**src/rtl/load_hazard_scoreboard.sv**
```systemverilog
// Load-use hazard scoreboard for an in-order pipeline with a configurable
// load latency. Loads that have left EX are tracked in a short shift
// pipeline. An ID instruction that reads a register still owed by a load
// younger than the active latency stalls IF/ID and receives an EX bubble.
module load_hazard_scoreboard #(
   parameter int REG_AW  = 5,
   parameter int MAX_LAT = 3,
   parameter int CNT_W   = 16
) (
   input  logic              CLK,
   input  logic              RESET,
   input  logic              mem_read_EX,
   input  logic [REG_AW-1:0] wb_address_EX,
   input  logic              mux1_sel_signal,
   input  logic              mux2_sel_signal,
   input  logic [REG_AW-1:0] data_address1,
   input  logic [REG_AW-1:0] data_address2,
   input  logic              mem_busywait,
   input  logic              flush_ID,
   input  logic              cfg_we,
   input  logic [3:0]        cfg_lat,
   output logic              hazard_detect_signal,
   output logic [1:0]        stall_state,
   output logic [CNT_W-1:0]  stall_count,
   output logic [3:0]        cur_lat
);

   // Entry k holds the load that left EX k advancing cycles ago.
   localparam int NENT = MAX_LAT - 1;

   localparam logic [1:0] ST_RUN    = 2'b00;
   localparam logic [1:0] ST_HAZARD = 2'b01;
   localparam logic [1:0] ST_FREEZE = 2'b10;

   localparam logic [3:0] MAX_LAT_4 = 4'(MAX_LAT);

   logic [NENT:1]     ent_vld;
   logic [REG_AW-1:0] ent_addr [1:NENT];
   logic              hazard_raw;

   // A source matches only when the operand is actually read from the
   // register file and the register is not the hard-wired zero register.
   function automatic logic src_match(input logic              sel,
                                      input logic [REG_AW-1:0] src,
                                      input logic [REG_AW-1:0] cmp);
      return (!sel) && (src == cmp) && (cmp != '0);
   endfunction

   // Requested latency clamped into 1..MAX_LAT; zero keeps the old value.
   function automatic logic [3:0] clamp_lat(input logic [3:0] req,
                                            input logic [3:0] old);
      if (req == 4'd0)
         return old;
      else if (req > MAX_LAT_4)
         return MAX_LAT_4;
      else
         return req;
   endfunction

   // Valid bits shift on advancing cycles and hold while memory stalls.
   always_ff @(posedge CLK or negedge RESET) begin
      if (!RESET) begin
         ent_vld <= '0;
      end else if (!mem_busywait) begin
         ent_vld[1] <= mem_read_EX;
         for (int k = 2; k <= NENT; k++)
            ent_vld[k] <= ent_vld[k-1];
      end
   end

   // Addresses are qualified by the valid bits, so they need no reset.
   always_ff @(posedge CLK) begin
      if (!mem_busywait) begin
         ent_addr[1] <= wb_address_EX;
         for (int k = 2; k <= NENT; k++)
            ent_addr[k] <= ent_addr[k-1];
      end
   end

   // Hazard: EX load or an in-flight load younger than the active latency.
   always_comb begin
      hazard_raw = mem_read_EX &&
                   (src_match(mux1_sel_signal, data_address1, wb_address_EX) ||
                    src_match(mux2_sel_signal, data_address2, wb_address_EX));
      for (int k = 1; k <= NENT; k++) begin
         if (ent_vld[k] && (k < int'(cur_lat)) &&
             (src_match(mux1_sel_signal, data_address1, ent_addr[k]) ||
              src_match(mux2_sel_signal, data_address2, ent_addr[k])))
            hazard_raw = 1'b1;
      end
      hazard_detect_signal = hazard_raw && RESET && !flush_ID && !mem_busywait;
   end

   // Stall classification; a frozen pipeline dominates a load-use hazard.
   always_comb begin
      if (!RESET)
         stall_state = ST_RUN;
      else if (mem_busywait)
         stall_state = ST_FREEZE;
      else if (hazard_detect_signal)
         stall_state = ST_HAZARD;
      else
         stall_state = ST_RUN;
   end

   // Saturating count of hazard cycles.
   always_ff @(posedge CLK or negedge RESET) begin
      if (!RESET)
         stall_count <= '0;
      else if ((stall_state == ST_HAZARD) && (stall_count != '1))
         stall_count <= stall_count + 1'b1;
   end

   // Active latency; a new value applies from the following cycle.
   always_ff @(posedge CLK or negedge RESET) begin
      if (!RESET)
         cur_lat <= 4'd1;
      else if (cfg_we)
         cur_lat <= clamp_lat(cfg_lat, cur_lat);
   end

endmodule

```
**config.mk**
```make
export PLATFORM = ihp-sg13g2
export DESIGN_NAME = load_hazard_scoreboard
export DESIGN_NICKNAME = d
export VERILOG_FILES = /design/src/rtl/load_hazard_scoreboard.sv
export SDC_FILE = /design/constraint.sdc
export NUM_CORES = 1
export LEC_CHECK = 0
export BUFFER_PORTS_ARGS = -buffer_cell sg13g2_buf_2
export CAP_MARGIN = 20
export CORE_UTILIZATION = 53
export DETAILED_ROUTE_END_ITERATION = 6
export PLACE_DENSITY = 0.81
export SLEW_MARGIN = 20
export SYNTH_ARGS = -nofsm -noshare
export SYNTH_HDL_FRONTEND = slang
export SYNTH_SLANG_ARGS = --single-unit
```
**constraint.sdc**
```tcl
create_clock -name CLK -period 2.1 [get_ports CLK]
set_clock_uncertainty 0.2 [all_clocks]
set_input_delay 0.42 -clock CLK [delete_from_list [all_inputs] [get_ports CLK]]
set_output_delay 0.42 -clock CLK [all_outputs]
set_load 0.005 [all_outputs]
```
## Word level (Yosys, flattened, before mapping)

Memories as Yosys holds them, arrays and structs flattened.
Cells that the tools add are included.

| operators by class | value |
|---|---|
| muxes and demuxes | 7 |
| magnitude comparators | 3 |
| bitwise gates (word level) | 1 |
| equal/unequal tests | 8 |
| reductions and logical operators | 33 |
| add/sub/neg operators | 1 |

Operators with widths:

| kind | count |
|---|---|
| 5-bit == test | 6 |
| 1-bit logical AND | 21 |
| 16-bit by 1-bit adder with 16-bit output (second input constant) | 1 |
| 16-bit inequality test (second input constant) | 1 |
| 5-bit nonzero test | 3 |
| 4-bit by 2-bit greater-than comparator with 1-bit output (second input constant) | 1 |
| 1-bit zero test | 4 |
| 4-bit zero test | 1 |
| 1-bit by 4-bit < comparator with 1-bit output (first input constant) | 1 |
| 2-bit by 4-bit < comparator with 1-bit output (first input constant) | 1 |
| 1-bit two-way mux | 4 |
| 2-bit two-way mux | 2 |
| 4-bit two-way mux | 1 |
| 1-bit logical OR | 3 |
| 2-bit by 1-bit == test with 1-bit output (second input constant) | 1 |
| 2-bit AND reduction | 1 |
| 1-bit NOT | 1 |

| storage, ports and cells | value |
|---|---|
| memories | 1 |
| RAM bits | 10 |
| output and inout bits | 23 |
| word-level logic and storage cells | 57 |
| register bits after elaboration | 22 |
| input port bits | 27 |

Memory list:

| memory | words | width | rd ports | clocked after memory_dff | wr ports | RTL line | text |
|---|---|---|---|---|---|---|---|
| ent_addr | 2 | 5 | 2 | 0 | 2 | 38 | `logic [REG_AW-1:0] ent_addr [1:NENT];` |

## Longest topological paths before layout

Gate-level depths: netlist of run 1.
An unclocked memory read counts as a cell.

| depth | value |
|---|---|
| depth in word-level cells | 16 |
| depth in mapped cells | 10 |
| gate-level depth less buffers | 7 |

## Worst setup path after synthesis of run 1

No wires, ideal clock.

| timing path | value |
|---|---|
| kind | input -> output |
| from | input port data_address1[2] |
| to | output port stall_state[0] |
| data arrival time | 1.288 ns |
| stages on the path | 8 |
| path buffers | 3 |
| slack | 0.192 ns |
| required time | 1.480 ns |
| cell sequence | xor2_1 -> nor4_1 -> a22oi_1 -> or4_1 -> nand3_1 -> buf_2 -> buf_2 -> buf_1 |

| on the way | value |
|---|---|
| cells in the longest elaborated chain, start to end | 13 |
| elaborated cells between the ends (all ways) | 23 |
| classes of those cells | eq/ne (3); mux (5); reduce/logical (15) |

Ends and longest elaborated chain:

| what | RTL line | text |
|---|---|---|
| from (decl) | 16 | `input logic [REG_AW-1:0] data_address1,` |
| 5-bit == test | 46 | `return (!sel) && (src == cmp) && (cmp != '0);` |
| 1-bit logical AND (2 in series) | 46 |  |
| 1-bit logical OR, on equally long branches | 83, 87 |  |
| 1-bit logical AND, on equally long branches | 82, 86 |  |
| 1-bit two-way mux | 86 | `if (ent_vld[k] && (k < int'(cur_lat)) &&` |
| 1-bit two-way mux * | 86 |  |
| 1-bit logical AND * (3 in series) | 91 | `hazard_detect_signal = hazard_raw && RESET && !flush_ID && !mem_busywait;` |
| via hazard_detect_signal | 22 | `output logic hazard_detect_signal,` |
| 1-bit two-way mux * | 100 | `else if (hazard_detect_signal)` |
| 2-bit two-way mux * | 98 | `else if (mem_busywait)` |
| 2-bit two-way mux * | 96 | `if (!RESET)` |
| to (decl) | 23 | `output logic [1:0] stall_state,` |

The timed path passes the listed nets; every way through them passes the cells marked *.

## Worst setup path after layout of run 1

| timing path | value |
|---|---|
| from | input port data_address1[2] |
| to | output port stall_state[0] |

| on the way | value |
|---|---|
| cells in the longest elaborated chain, start to end | 13 |
| elaborated cells between the ends (all ways) | 23 |
| classes of those cells | eq/ne (3); mux (5); reduce/logical (15) |

Ends and longest elaborated chain:

| what | RTL line |
|---|---|
| 5-bit == test | 46 |
| 1-bit logical AND (2 in series) | 46 |
| 1-bit logical OR, on equally long branches | 83, 87 |
| 1-bit logical AND, on equally long branches | 82, 86 |
| 1-bit two-way mux | 86 |
| 1-bit two-way mux * | 86 |
| 1-bit logical AND * (3 in series) | 91 |
| 1-bit two-way mux * | 100 |
| 2-bit two-way mux * | 98 |
| 2-bit two-way mux * | 96 |

Every way passes the cells marked *; elsewhere a longest branch is shown, timed or not.

==> summary.md, run 1 <==
| Metric | Value |
|---|---|
| Die Height | 112 um |
| Initial Util | 0.568 |
| Fraction of layout cells with a size suffix above 1 | 0.253 |
| Mux cell area share after synthesis | 0.0758 |
| Post-layout nets | 264 |
| PortBufs | 47 |
| Total design power | 1.26 mW |
| # hold bufs at CTS | 0 |
| Detail Route Antenna Nets | 0 |
| Tapcell Cnt | 0 |
| Xor/xnor share of the synthesized area | 0.196 |
| Max Transition Viols Final | 0 |
| Synth Instances | 169 |
| Largest family of logic cells by synthesized area | XOR/XNOR gates |
| Dpl ws | 0.0781 ns |
| Later-pin clock latency in the skew report | 0.21 ns |
| Hold WS | 0.0933 ns |
| Simple-Gate Fraction of Synth Area | 0.181 |
| Post-CTS setup buffers | 0 |
| Largest net degree at the start of global routing | 9 |
| Detail Placement HPWL | 4.83 mm |
| Commonest non-fill, non-tap cell in the layout | buf_2 |
| Depth of the most critical reg-to-reg path | 8 |
| Max Fclk | 518 MHz |
| Global route overflow | 0 |
| Status | finished clean |
| RD Place Congestion | 0.542 |
| Clock sink count | 30 |
| Vias in the first global route | 1,451 |
| Total Wirelength | 5.88 mm |
| Unique masters post-synth | 29 |
| Syn Area/Cell | 18.4 um2 |
| Critical Path AT | 1.31 ns |
| Reg clk slew, reported paths | 0.04 ns |
| Synth Warn # | 1 |
| Kind of critical path | input pin to output port |
| Max Buffers Root-to-Sink | 2 |
| Filler instances | 266 |
| CP Launch Type | input pin |
| Pins over their fanout limit | 0 |
| Final critical-path share of the clock period | 0.920 |
| Row cnt | 19 |
| Max-cap viol count | 0 |
| DRC viols | 0 |
| First drt pass iteration count | 4 |
| Core area | 5480 um2 |
| Period minus WS final | 1.93 ns |
| Num CTS Buffers | 9 |
| Worst Tran Pin Value | 0.208 ns |
| Die X-Extent | 112 um |
| Synthesized cell area | 3110 um2 |
| Die area | 12,500 um2 |
| Post-DR wirelength/cell | 24.8 um |
| Worst vdd ir | 2120 uV |
| Largest fanout on the critical path | 4 |
| Power per cell area | 338 nW/um2 |
| CP Capture Type | output port |
| Maximum level of the CTS H-tree | 3 |
| Worst endpoint required time | 1.48 ns |
| Worst hold path depth | 2 |
| Drt via density | 5.87 |
| Max_slew headroom | 0.917 |
| Initial antenna violation count | 0 |
| Worst hold path class | flop to flop |
| Ys flop type | dfrbpq_1 |
| PnR worst setup slack | 0.169 ns |
| Vias post-DR | 1,391 |
| Total GRT Usage | 0.0699 |
| Top-Level Pins | 50 |
| RSZ-0062 raised after global routing | no |
| CTS tree | built |
| Post-synthesis compound-gate area fraction | 0.0291 |
| Commonest cells after routing, fill and taps aside | buf_2 (48), dfrbpq_1 (30), xnor2_1 (27) |
| Antenna Cells | 0 |
| Setup Total Neg Slack | 0 ns |
| FF+latch count, synth | 30 |
| Final Hold Fails | 0 |
| Final setup violation count | 0 |
| Initial drt markers | 53 |
| Layout area overhead | 20.1% |
| First-pass GRT wire length | 9.39 mm |
| Static Leak | 130 nW |
| Root Driver | buf_4 |
| Register area share after synthesis | 0.472 |
==> layer usage <==
metal   routed length [um]  vias to the layer above  GRT usage
Metal2                3190                      623      0.176
Metal5                   2                        -          0
Metal3                2520                       33      0.109
Metal4                 174                        2    0.00231
Metal1                   -                      733          -
==> Yosys cell counts, types with 2 or more instances <==
library cell | count | area share
a21oi_1 | 2 | 0.0058
and3_1 | 3 | 0.012
o21ai_1 | 3 | 0.0087
xnor2_1 | 27 | 0.13
nor4_1 | 5 | 0.017
xor2_1 | 15 | 0.070
buf_2 | 2 | 0.0058
nor3_1 | 5 | 0.015
buf_1 | 5 | 0.012
nand3_1 | 6 | 0.017
dfrbpq_1 | 30 | 0.47
nand2b_1 | 3 | 0.0087
nand4_1 | 14 | 0.049
nand2_1 | 6 | 0.014
and2_1 | 6 | 0.017
nor2b_1 | 2 | 0.0058
nor2_1 | 3 | 0.0070
mux2_1 | 13 | 0.076
inv_1 | 7 | 0.012
a22oi_1 | 3 | 0.010
==> per-stage QoR <==
step | util | cell area, um2 | cells
after global placement | 0.654 | 3590 | 226
after global routing | 0.682 | 3740 | 237
final | 0.682 | 3740 | 237
after floorplan | - | 3190 | 179
after detailed placement | 0.654 | 3590 | 226
after CTS | 0.680 | 3730 | 237
==> final timing paths <==
check | from | end | slack, ns
min in group asynchronous | RESET | stall_count[8]$_DFFE_PN0P_ | 0.41
worst max register to register | stall_count[0]$_DFFE_PN0P_ | stall_count[5]$_DFFE_PN0P_ | 0.25
worst max-delay path | data_address1[2] | stall_state[0] | 0.17
worst min-delay path | ent_vld[2]$_DFFE_PN0N_ | ent_vld[2]$_DFFE_PN0N_ | 0.09
max in group asynchronous | RESET | stall_count[15]$_DFFE_PN0P_ | 1.01
worst min register to register | ent_vld[2]$_DFFE_PN0N_ | ent_vld[2]$_DFFE_PN0N_ | 0.09
==> flip-flops by register name, summed over array words and instances (netlist names) <==
name,cells
ent_vld,2
stall_count,16
ent_addr,10
cur_lat,2
==> final cells by class <==
type,instances,area [um2],area share
tie,12,87.1,0.0233
multi-input combinational,121,1510,0.404
clock buffer,9,131,0.0349
inverter,7,38.1,0.0102
clock inverter,2,10.9,0.00291
sequential,30,1470,0.393
timing repair buffer,56,494,0.132
==> kinds of logic after synthesis <==
logic type	Yosys count
AO/OA/AOI/OAI	9
XOR/XNOR	42
buffers and inverters	16
flip-flops	30
multiplexers	13
other	2
AND/OR/NAND/NOR	57
==> where the power goes <==
part	switching (mW)	internal (mW)	total (mW)
Sequential	0.0317	0.812	0.844
Clock	0.128	0.159	0.287
Combinational	0.0601	0.0735	0.134
Total	0.220	1.04	1.26
==> what timing repair did <==
item                                    in CTS  in global routing
hold endpoints to repair                     0                  0
endpoints found under the setup margin       0                  2
gates resized for setup                      0                  1
==> worst max-delay path: stages <==
cell	delay [ns]
buf_2	0.08
xor2_1	0.11
nor4_2	0.19
a22oi_1	0.11
or4_1	0.21
nand3_1	0.09
buf_2	0.11
(Power assumes the default switching activity.)
==> run 2, diff against run 1 <==
--- a/config.mk
+++ b/config.mk
@@ -7,9 +7,10 @@
 export LEC_CHECK = 0
 export BUFFER_PORTS_ARGS = -buffer_cell sg13g2_buf_2
 export CAP_MARGIN = 20
-export CORE_UTILIZATION = 53
+export CORE_UTILIZATION = 55
 export DETAILED_ROUTE_END_ITERATION = 6
-export PLACE_DENSITY = 0.81
+export GPL_ROUTABILITY_DRIVEN = 1
+export PLACE_DENSITY = 0.84
 export SLEW_MARGIN = 20
 export SYNTH_ARGS = -nofsm -noshare
 export SYNTH_HDL_FRONTEND = slang
==> constraint.sdc (replaced) <==
create_clock -name CLK -period 2.4 [get_ports CLK]
set_clock_uncertainty 0.2 [all_clocks]
set_input_delay 0.48 -clock CLK [delete_from_list [all_inputs] [get_ports CLK]]
set_output_delay 0.48 -clock CLK [all_outputs]
set_load 0.005 [all_outputs]
==> run 2 against run 1 <==
Effect of this change:
- critical path depth did not move
- die area fell by 2.5%
- first-iteration DRC count rose by 1.9%
- combinational power fell by 15%
- count of clock-buffer cells in the layout did not move
- wire length rose by 0.56%
- largest power group unchanged
==> summary.md, run 2 (same netlist as run 1, synthesis figures left out) <==
| Metric | Value |
|---|---|
| Status | finished clean |
| Max Fclk | 494 MHz |
| Tapcell Cnt | 0 (unchanged) |
| Post-DR wirelength/cell | 25.1 um (+0.99%) |
| Num CTS Buffers | 9 (unchanged) |
| Layout area overhead | 19.5% |
| Clock power share | 0.231 (+0.004) |
| Metal3 wire len | 2.54 mm (+0.83%) |
| Post-layout nets | 263 (-0.38%) |
| Final Hold Fails | 0 (unchanged) |
| CTS tree | built |
| Detail Route Antenna Nets | 0 (unchanged) |
| Sequential standard cell area | 1470 um2 (unchanged) |
| Commonest cells after routing, fill and taps aside | buf_2 (47), dfrbpq_1 (30), xnor2_1 (27) |
| RD Place Congestion | 0.541 (-0.26%) |
| RR Endpoint | stall_count[3]$_DFFE_PN0P_ |
| Fin cells | 236 (-0.42%) |
| RR Startpoint | stall_count[0]$_DFFE_PN0P_ |
| Core area | 5380 um2 (-1.9%) |
| Detail Placement HPWL | 4.72 mm (-2.1%) |
| Power share of the sequential group | 0.666 (about the same) |
| # hold bufs at CTS | 0 (unchanged) |
| Worst Min Path Start | ent_vld[2]$_DFFE_PN0N_ |
| Internal power | 0.914 mW (-13%) |
| Depth of the most critical reg-to-reg path | 8 (unchanged) |
| Global route overflow | 0 (unchanged) |
| Drt via density | 5.78 (-1.5%) |
| CP Capture Type | output port |
| Crit path launch | data_address1[2] |
| Max-cap viol count | 0 (unchanged) |
| Post-CTS setup buffers | 0 (unchanged) |
| Power per cell area | 298 nW/um2 (-12%) |
| DRC viols | 0 (unchanged) |
| Max Buffers Root-to-Sink | 2 (unchanged) |
| Hold path endpoint | ent_vld[2]$_DFFE_PN0N_ |
| Period minus WS final | 2.02 ns |
| Final instance area | 3720 um2 (-0.53%) |
| Largest registers | stall_count: 16 flops, ent_addr: 10 flops |
| RSZ-0062 raised after global routing | no |
| Commonest non-fill, non-tap cell in the layout | buf_2 |
| First drt pass iteration count | 4 (unchanged) |
| Wl on Metal2 | 3.25 mm (+2.0%) |
| Final Util | 0.692 (+0.00941) |
| Largest fanout on the critical path | 4 (unchanged) |
| Max reg flops | 16 (unchanged) |
| PortBufs | 47 (unchanged) |
| P_sw | 0.194 mW (-12%) |
| Logic gate share of total power | 0.103 (-0.003) |
| Total GRT Usage | 0.0740 (+0.00403) |
| Root Driver | buf_4 |
| Vias post-DR | 1,364 (-1.9%) |
| Row cnt | 19 (unchanged) |
| Initial antenna violation count | 0 (unchanged) |
| Die X-Extent | 110 um (-1.3%) |
| Die Height | 110 um (-1.3%) |
| Worst Tran Pin Value | 0.352 ns (+0.144 ns) |
| Antenna Cells | 0 (unchanged) |
| Final critical-path share of the clock period | 0.843 |
| Later-pin clock latency in the skew report | 0.22 ns (about the same) |
| Worst endpoint required time | 1.72 ns (+0.24 ns) |
| Maximum level of the CTS H-tree | 3 (unchanged) |
| Worst hold path class | flop to flop |
| Max Transition Viols Final | 0 (unchanged) |
| Setup Total Neg Slack | 0 ns (unchanged) |
| Reg clk slew, reported paths | 0.04 ns (about the same) |
| R2r setup slk | 0.39 ns (+0.14 ns) |
| Vias in the first global route | 1,491 (+2.8%) |
| Static Leak | 125 nW (-3.9%) |
| Filler instances | 265 (-0.38%) |
| Fraction of layout cells with a size suffix above 1 | 0.246 (-0.00740) |
| Final setup violation count | 0 (unchanged) |
| First-pass GRT wire length | 9.74 mm (+3.8%) |
| Die area | 12,200 um2 (-2.5%) |
| PostCTS Resize Cnt | 0 (unchanged) |
| Clock sink count | 30 (unchanged) |
| WL Metal4 | 124 um (-29%) |
| Max_slew headroom | 0.859 (-0.0575) |
| Multi-input logic area | 1500 um2 (-0.72%) |
| Placement-stage cell area | 3580 um2 (-0.25%) |
| Total Wirelength | 5.92 mm (+0.56%) |
| Switching share of power | 0.175 (+0.00122) |
| Pins over their fanout limit | 0 (unchanged) |
| Worst hold path depth | 2 (unchanged) |
| CP Launch Type | input pin |
| Critical Path AT | 1.34 ns (+0.03 ns) |
| Initial drt markers | 54 (+1.9%) |
| Initial Util | 0.579 (+0.0109) |
| Most flops, register | stall_count |
| Kind of critical path | input pin to output port |
| Cells after DPL | 225 (-0.44%) |
| Worst vdd ir | 5740 uV (+170%) |
| Top-Level Pins | 50 (unchanged) |
| Largest net degree at the start of global routing | 9 (unchanged) |
[run 2: cell types whose count changed in the layout (fill, tap and decap cells not counted)]
cell,delta
buf_2,-1
nor4_2,-1
nor4_1,+1
[run 2: worst max path at each step]
stage | end | slack [ns] | cells past startpoint
final | hazard_detect_signal | 0.38 | 7
after global routing | stall_count[3]$_DFFE_PN0P_ | 0.26 | 8
after CTS | stall_state[0] | 0.37 | 7
after detailed placement | stall_count[13]$_DFFE_PN0P_ | 0.35 | 9
after global placement | stall_count[13]$_DFFE_PN0P_ | 0.40 | 9
after floorplan | stall_state[0] | 0.37 | 8
[run 2: layer usage]
layer / vias to the layer above / share of wire / GRT usage
Metal5: - / 0 / 0
Metal4: 0 / 0.021 / 0.00475
Metal3: 22 / 0.43 / 0.110
Metal2: 617 / 0.55 / 0.193
Metal1: 725 / - / -
[run 2: through the flow]
step           setup WS (ns)  power, mW  hold slack [ns]
2_1_floorplan          0.372      0.804           0.0679
3_3_place_gp           0.400      0.854           0.0812
3_5_place_dp           0.353      0.857           0.0837
4_1_cts                0.371       1.11           0.0944
5_1_grt                0.263       1.15            0.115
6_report               0.376       1.11           0.0922
[run 2: worst max-delay path, cell delays in order]
cell     delay, ns
buf_2         0.08
xor2_1        0.10
nor4_1        0.16
a22oi_1       0.12
or4_1         0.21
nand3_1       0.09
buf_2         0.10
[run 2: cell type report]
type	count	share of cell area
multi-input cells	121	0.403
flip-flops and latches	30	0.395
repair buffers	55	0.130
clock buffers	9	0.0351
tie cells	12	0.0234
inverters	7	0.0102
clock inverters	2	0.00293
[run 2: power groups by stage]
stage	sequential (mW)	combinational [mW]	clock, mW
after floorplan	0.737	0.0670	0
after global placement	0.745	0.110	0
after detailed placement	0.745	0.112	0
after CTS	0.738	0.113	0.262
after global routing	0.741	0.124	0.286
final	0.738	0.114	0.256
==> run 3, diff against run 2 <==
--- a/config.mk
+++ b/config.mk
@@ -7,10 +7,10 @@
 export LEC_CHECK = 0
 export BUFFER_PORTS_ARGS = -buffer_cell sg13g2_buf_2
 export CAP_MARGIN = 20
-export CORE_UTILIZATION = 55
+export CORE_UTILIZATION = 53
 export DETAILED_ROUTE_END_ITERATION = 6
 export GPL_ROUTABILITY_DRIVEN = 1
-export PLACE_DENSITY = 0.84
+export PLACE_DENSITY = 0.81
 export SLEW_MARGIN = 20
 export SYNTH_ARGS = -nofsm -noshare
 export SYNTH_HDL_FRONTEND = slang
==> constraint.sdc (replaced) <==
create_clock -name CLK -period 2 [get_ports CLK]
set_clock_uncertainty 0.2 [all_clocks]
set_input_delay 0.4 -clock CLK [delete_from_list [all_inputs] [get_ports CLK]]
set_output_delay 0.4 -clock CLK [all_outputs]
set_load 0.005 [all_outputs]
==> run 3 against run 2 <==
Effect of this change:
- count of clock-buffer cells in the layout unchanged
- worst setup slack got worse by 0.27 ns
- core utilization is 1.0 points lower
- clock power rose by 19%
- sequential share of layout area down 0.17 points
- via count is 3.0% lower
- non-clock buffer count is 2 higher
- sequential power increased by 20%
- hold slack worse by 0.0025 ns
- combinational power is 19% higher
- final area up 0.44%
- first-iteration DRC count is 31% higher
- critical path type unchanged
==> summary.md, run 3 (same netlist as run 1, synthesis figures left out) <==
| Metric | Value |
|---|---|
| Max Fclk | 529 MHz |
| Later-pin clock latency in the skew report | 0.21 ns (about the same) |
| Core area | 5480 um2 (+1.9%) |
| Static Leak | 130 nW (+4.4%) |
| Die X-Extent | 112 um (+1.3%) |
| Total GRT Usage | 0.0675 (-0.00645) |
| Final setup violation count | 0 (unchanged) |
| Worst vdd ir | 4170 uV (-27%) |
| Die Height | 112 um (+1.3%) |
| RR Startpoint | stall_count[0]$_DFFE_PN0P_ |
| Max-cap viol count | 0 (unchanged) |
| CP dominant cell by count | buf_2 |
| Initial antenna violation count | 0 (unchanged) |
| Top-Level Pins | 50 (unchanged) |
| Die area | 12,500 um2 (+2.6%) |
| Worst Tran Pin Value | 0.209 ns (-0.144 ns) |
| Max Transition Viols Final | 0 (unchanged) |
| Num CTS Buffers | 9 (unchanged) |
| Depth of the most critical reg-to-reg path | 8 (unchanged) |
| Top delay family on crit path | simple AND/OR/NAND/NOR gates |
| Slowest-stage cell, CP | or4_1 |
| PortBufs | 47 (unchanged) |
| Global route overflow | 0 (unchanged) |
| PnR worst setup slack | 0.109 ns (-0.267 ns) |
| CP Launch Type | input pin |
| Final Hold Fails | 0 (unchanged) |
| Max Buffers Root-to-Sink | 2 (unchanged) |
| Clock sink count | 30 (unchanged) |
| Antenna Cells | 0 (unchanged) |
| Final critical-path share of the clock period | 0.946 |
| Initial Util | 0.568 (-0.0109) |
| Commonest non-fill, non-tap cell in the layout | buf_2 |
| RSZ-0062 raised after global routing | no |
| Detail Route Antenna Nets | 0 (unchanged) |
| Most flops, register | stall_count |
| Pins over their fanout limit | 0 (unchanged) |
| Worst endpoint required time | 1.40 ns (-0.32 ns) |
| First drt pass iteration count | 4 (unchanged) |
| Kind of critical path | input pin to output port |
| Hold path endpoint | stall_count[10]$_DFFE_PN0P_ |
| First-pass GRT wire length | 9.06 mm (-7.0%) |
| Maximum level of the CTS H-tree | 3 (unchanged) |
| Filler instances | 266 (+0.38%) |
| Initial drt markers | 71 (+31%) |
| DRC viols | 0 (unchanged) |
| Worst path cell trace | buf_2 -> xor2_1 -> nor4_1 -> a22oi_1 -> or4_1 -> nand3_1 -> buf_2 |
| RD Place Congestion | 0.540 (-0.20%) |
| Vias in the first global route | 1,429 (-4.2%) |
| Drt via density | 5.56 (-3.8%) |
| Reg clk slew, reported paths | 0.04 ns (about the same) |
| Largest net degree at the start of global routing | 9 (unchanged) |
| Dpl ws | 0.0688 ns (-0.284 ns) |
| Fraction of layout cells with a size suffix above 1 | 0.248 (+0.00214) |
| Root Driver | buf_4 |
| Max_slew headroom | 0.917 (+0.0573) |
| Total Wirelength | 5.72 mm (-3.2%) |
| Commonest cells after routing, fill and taps aside | buf_2 (48), dfrbpq_1 (30), xnor2_1 (27) |
| Max reg flops | 16 (unchanged) |
| Period minus WS final | 1.89 ns |
| Worst hold path class | flop to flop |
| Setup Total Neg Slack | 0 ns (unchanged) |
| # hold bufs at CTS | 0 (unchanged) |
| CTS tree | built |
| Tapcell Cnt | 0 (unchanged) |
| Sequential standard cell area | 1470 um2 (unchanged) |
| Critical Path Max Stage Delay | 0.21 ns (about the same) |
| Critical path buffers and inverters | 2 (unchanged) |
| Power per cell area | 355 nW/um2 (+19%) |
| Worst Min Path Start | stall_count[10]$_DFFE_PN0P_ |
| Layout area overhead | 20.0% |
| Worst hold path depth | 1 (-1) |
| Largest fanout on the critical path | 5 (+1) |
| Row cnt | 19 (unchanged) |
| Vias post-DR | 1,323 (-3.0%) |
| Post-layout nets | 265 (+0.76%) |
| CP Capture Type | output port |
| Multi-input logic area | 1500 um2 (unchanged) |
| Critical Path AT | 1.29 ns (-0.05 ns) |
| R2r setup slk | 0.25 ns (-0.14 ns) |
| Post-DR wirelength/cell | 24.1 um (-4.0%) |
| Status | finished clean |
| RR Endpoint | stall_count[3]$_DFFE_PN0P_ |
| PostCTS Resize Cnt | 0 (unchanged) |
| Largest registers | stall_count: 16 flops, ent_addr: 10 flops |
| Post-CTS setup buffers | 0 (unchanged) |
| Detail Placement HPWL | 4.70 mm (-0.41%) |
run 3: cell types whose count changed in the layout (fill, tap and decap cells not counted):
cell,before,now
buf_1,8,9
buf_2,47,48
run 3: how the worst max path moves through the flow:
| stage | startpoint | end | slack, ns | depth (start not counted) |
|---|---|---|---|---|
| 6_report | data_address1[2] | stall_state[0] | 0.11 | 7 |
| 5_1_grt | ent_addr[2][2]$_DFFE_PN_ | hazard_detect_signal | 0.01 | 6 |
| 4_1_cts | data_address1[2] | stall_state[0] | 0.11 | 7 |
| 3_5_place_dp | data_address1[2] | stall_count[3]$_DFFE_PN0P_ | 0.07 | 9 |
| 3_3_place_gp | data_address2[2] | stall_count[6]$_DFFE_PN0P_ | 0.10 | 9 |
| 2_1_floorplan | data_address1[2] | stall_state[0] | 0.13 | 8 |
run 3: metrics by stage:
stage / instances / hold WS (ns) / power (mW) / instance area [um2] / util
2_1_floorplan: 179 / 0.0679 / 0.964 / 3190 / -
3_3_place_gp: 227 / 0.0787 / 1.02 / 3590 / 0.656
3_5_place_dp: 227 / 0.0830 / 1.03 / 3590 / 0.656
4_1_cts: 238 / 0.0941 / 1.33 / 3740 / 0.682
5_1_grt: 238 / 0.109 / 1.38 / 3740 / 0.682
6_report: 238 / 0.0897 / 1.32 / 3740 / 0.682
run 3: power breakdown:
group	internal (mW)	switching, mW	total, mW
Clock	0.167	0.138	0.305
Sequential	0.853	0.0314	0.884
Combinational	0.0767	0.0593	0.136
Total	1.10	0.228	1.32
run 3: routing by layer:
metal,routed length [um],track usage
Metal4,23,0
Metal5,0,0
Metal2,3280,0.176
Metal3,2430,0.103
run 3: worst reg2reg max path, stage by stage, from the launching register on:
cell,delay (ns)
dfrbpq_1,0.22
and2_2,0.13
and3_1,0.15
and4_1,0.18
and3_2,0.16
nand4_1,0.21
buf_1,0.18
nand4_1,0.09
xnor2_1,0.09
run 3: layout make-up:
class                      count  share of cell area
tie                           12              0.0233
inverter                       7              0.0102
clock buffer                   9              0.0350
multi-input combinational    121               0.401
timing repair buffer          57               0.134
sequential                    30               0.393
clock inverter                 2             0.00291
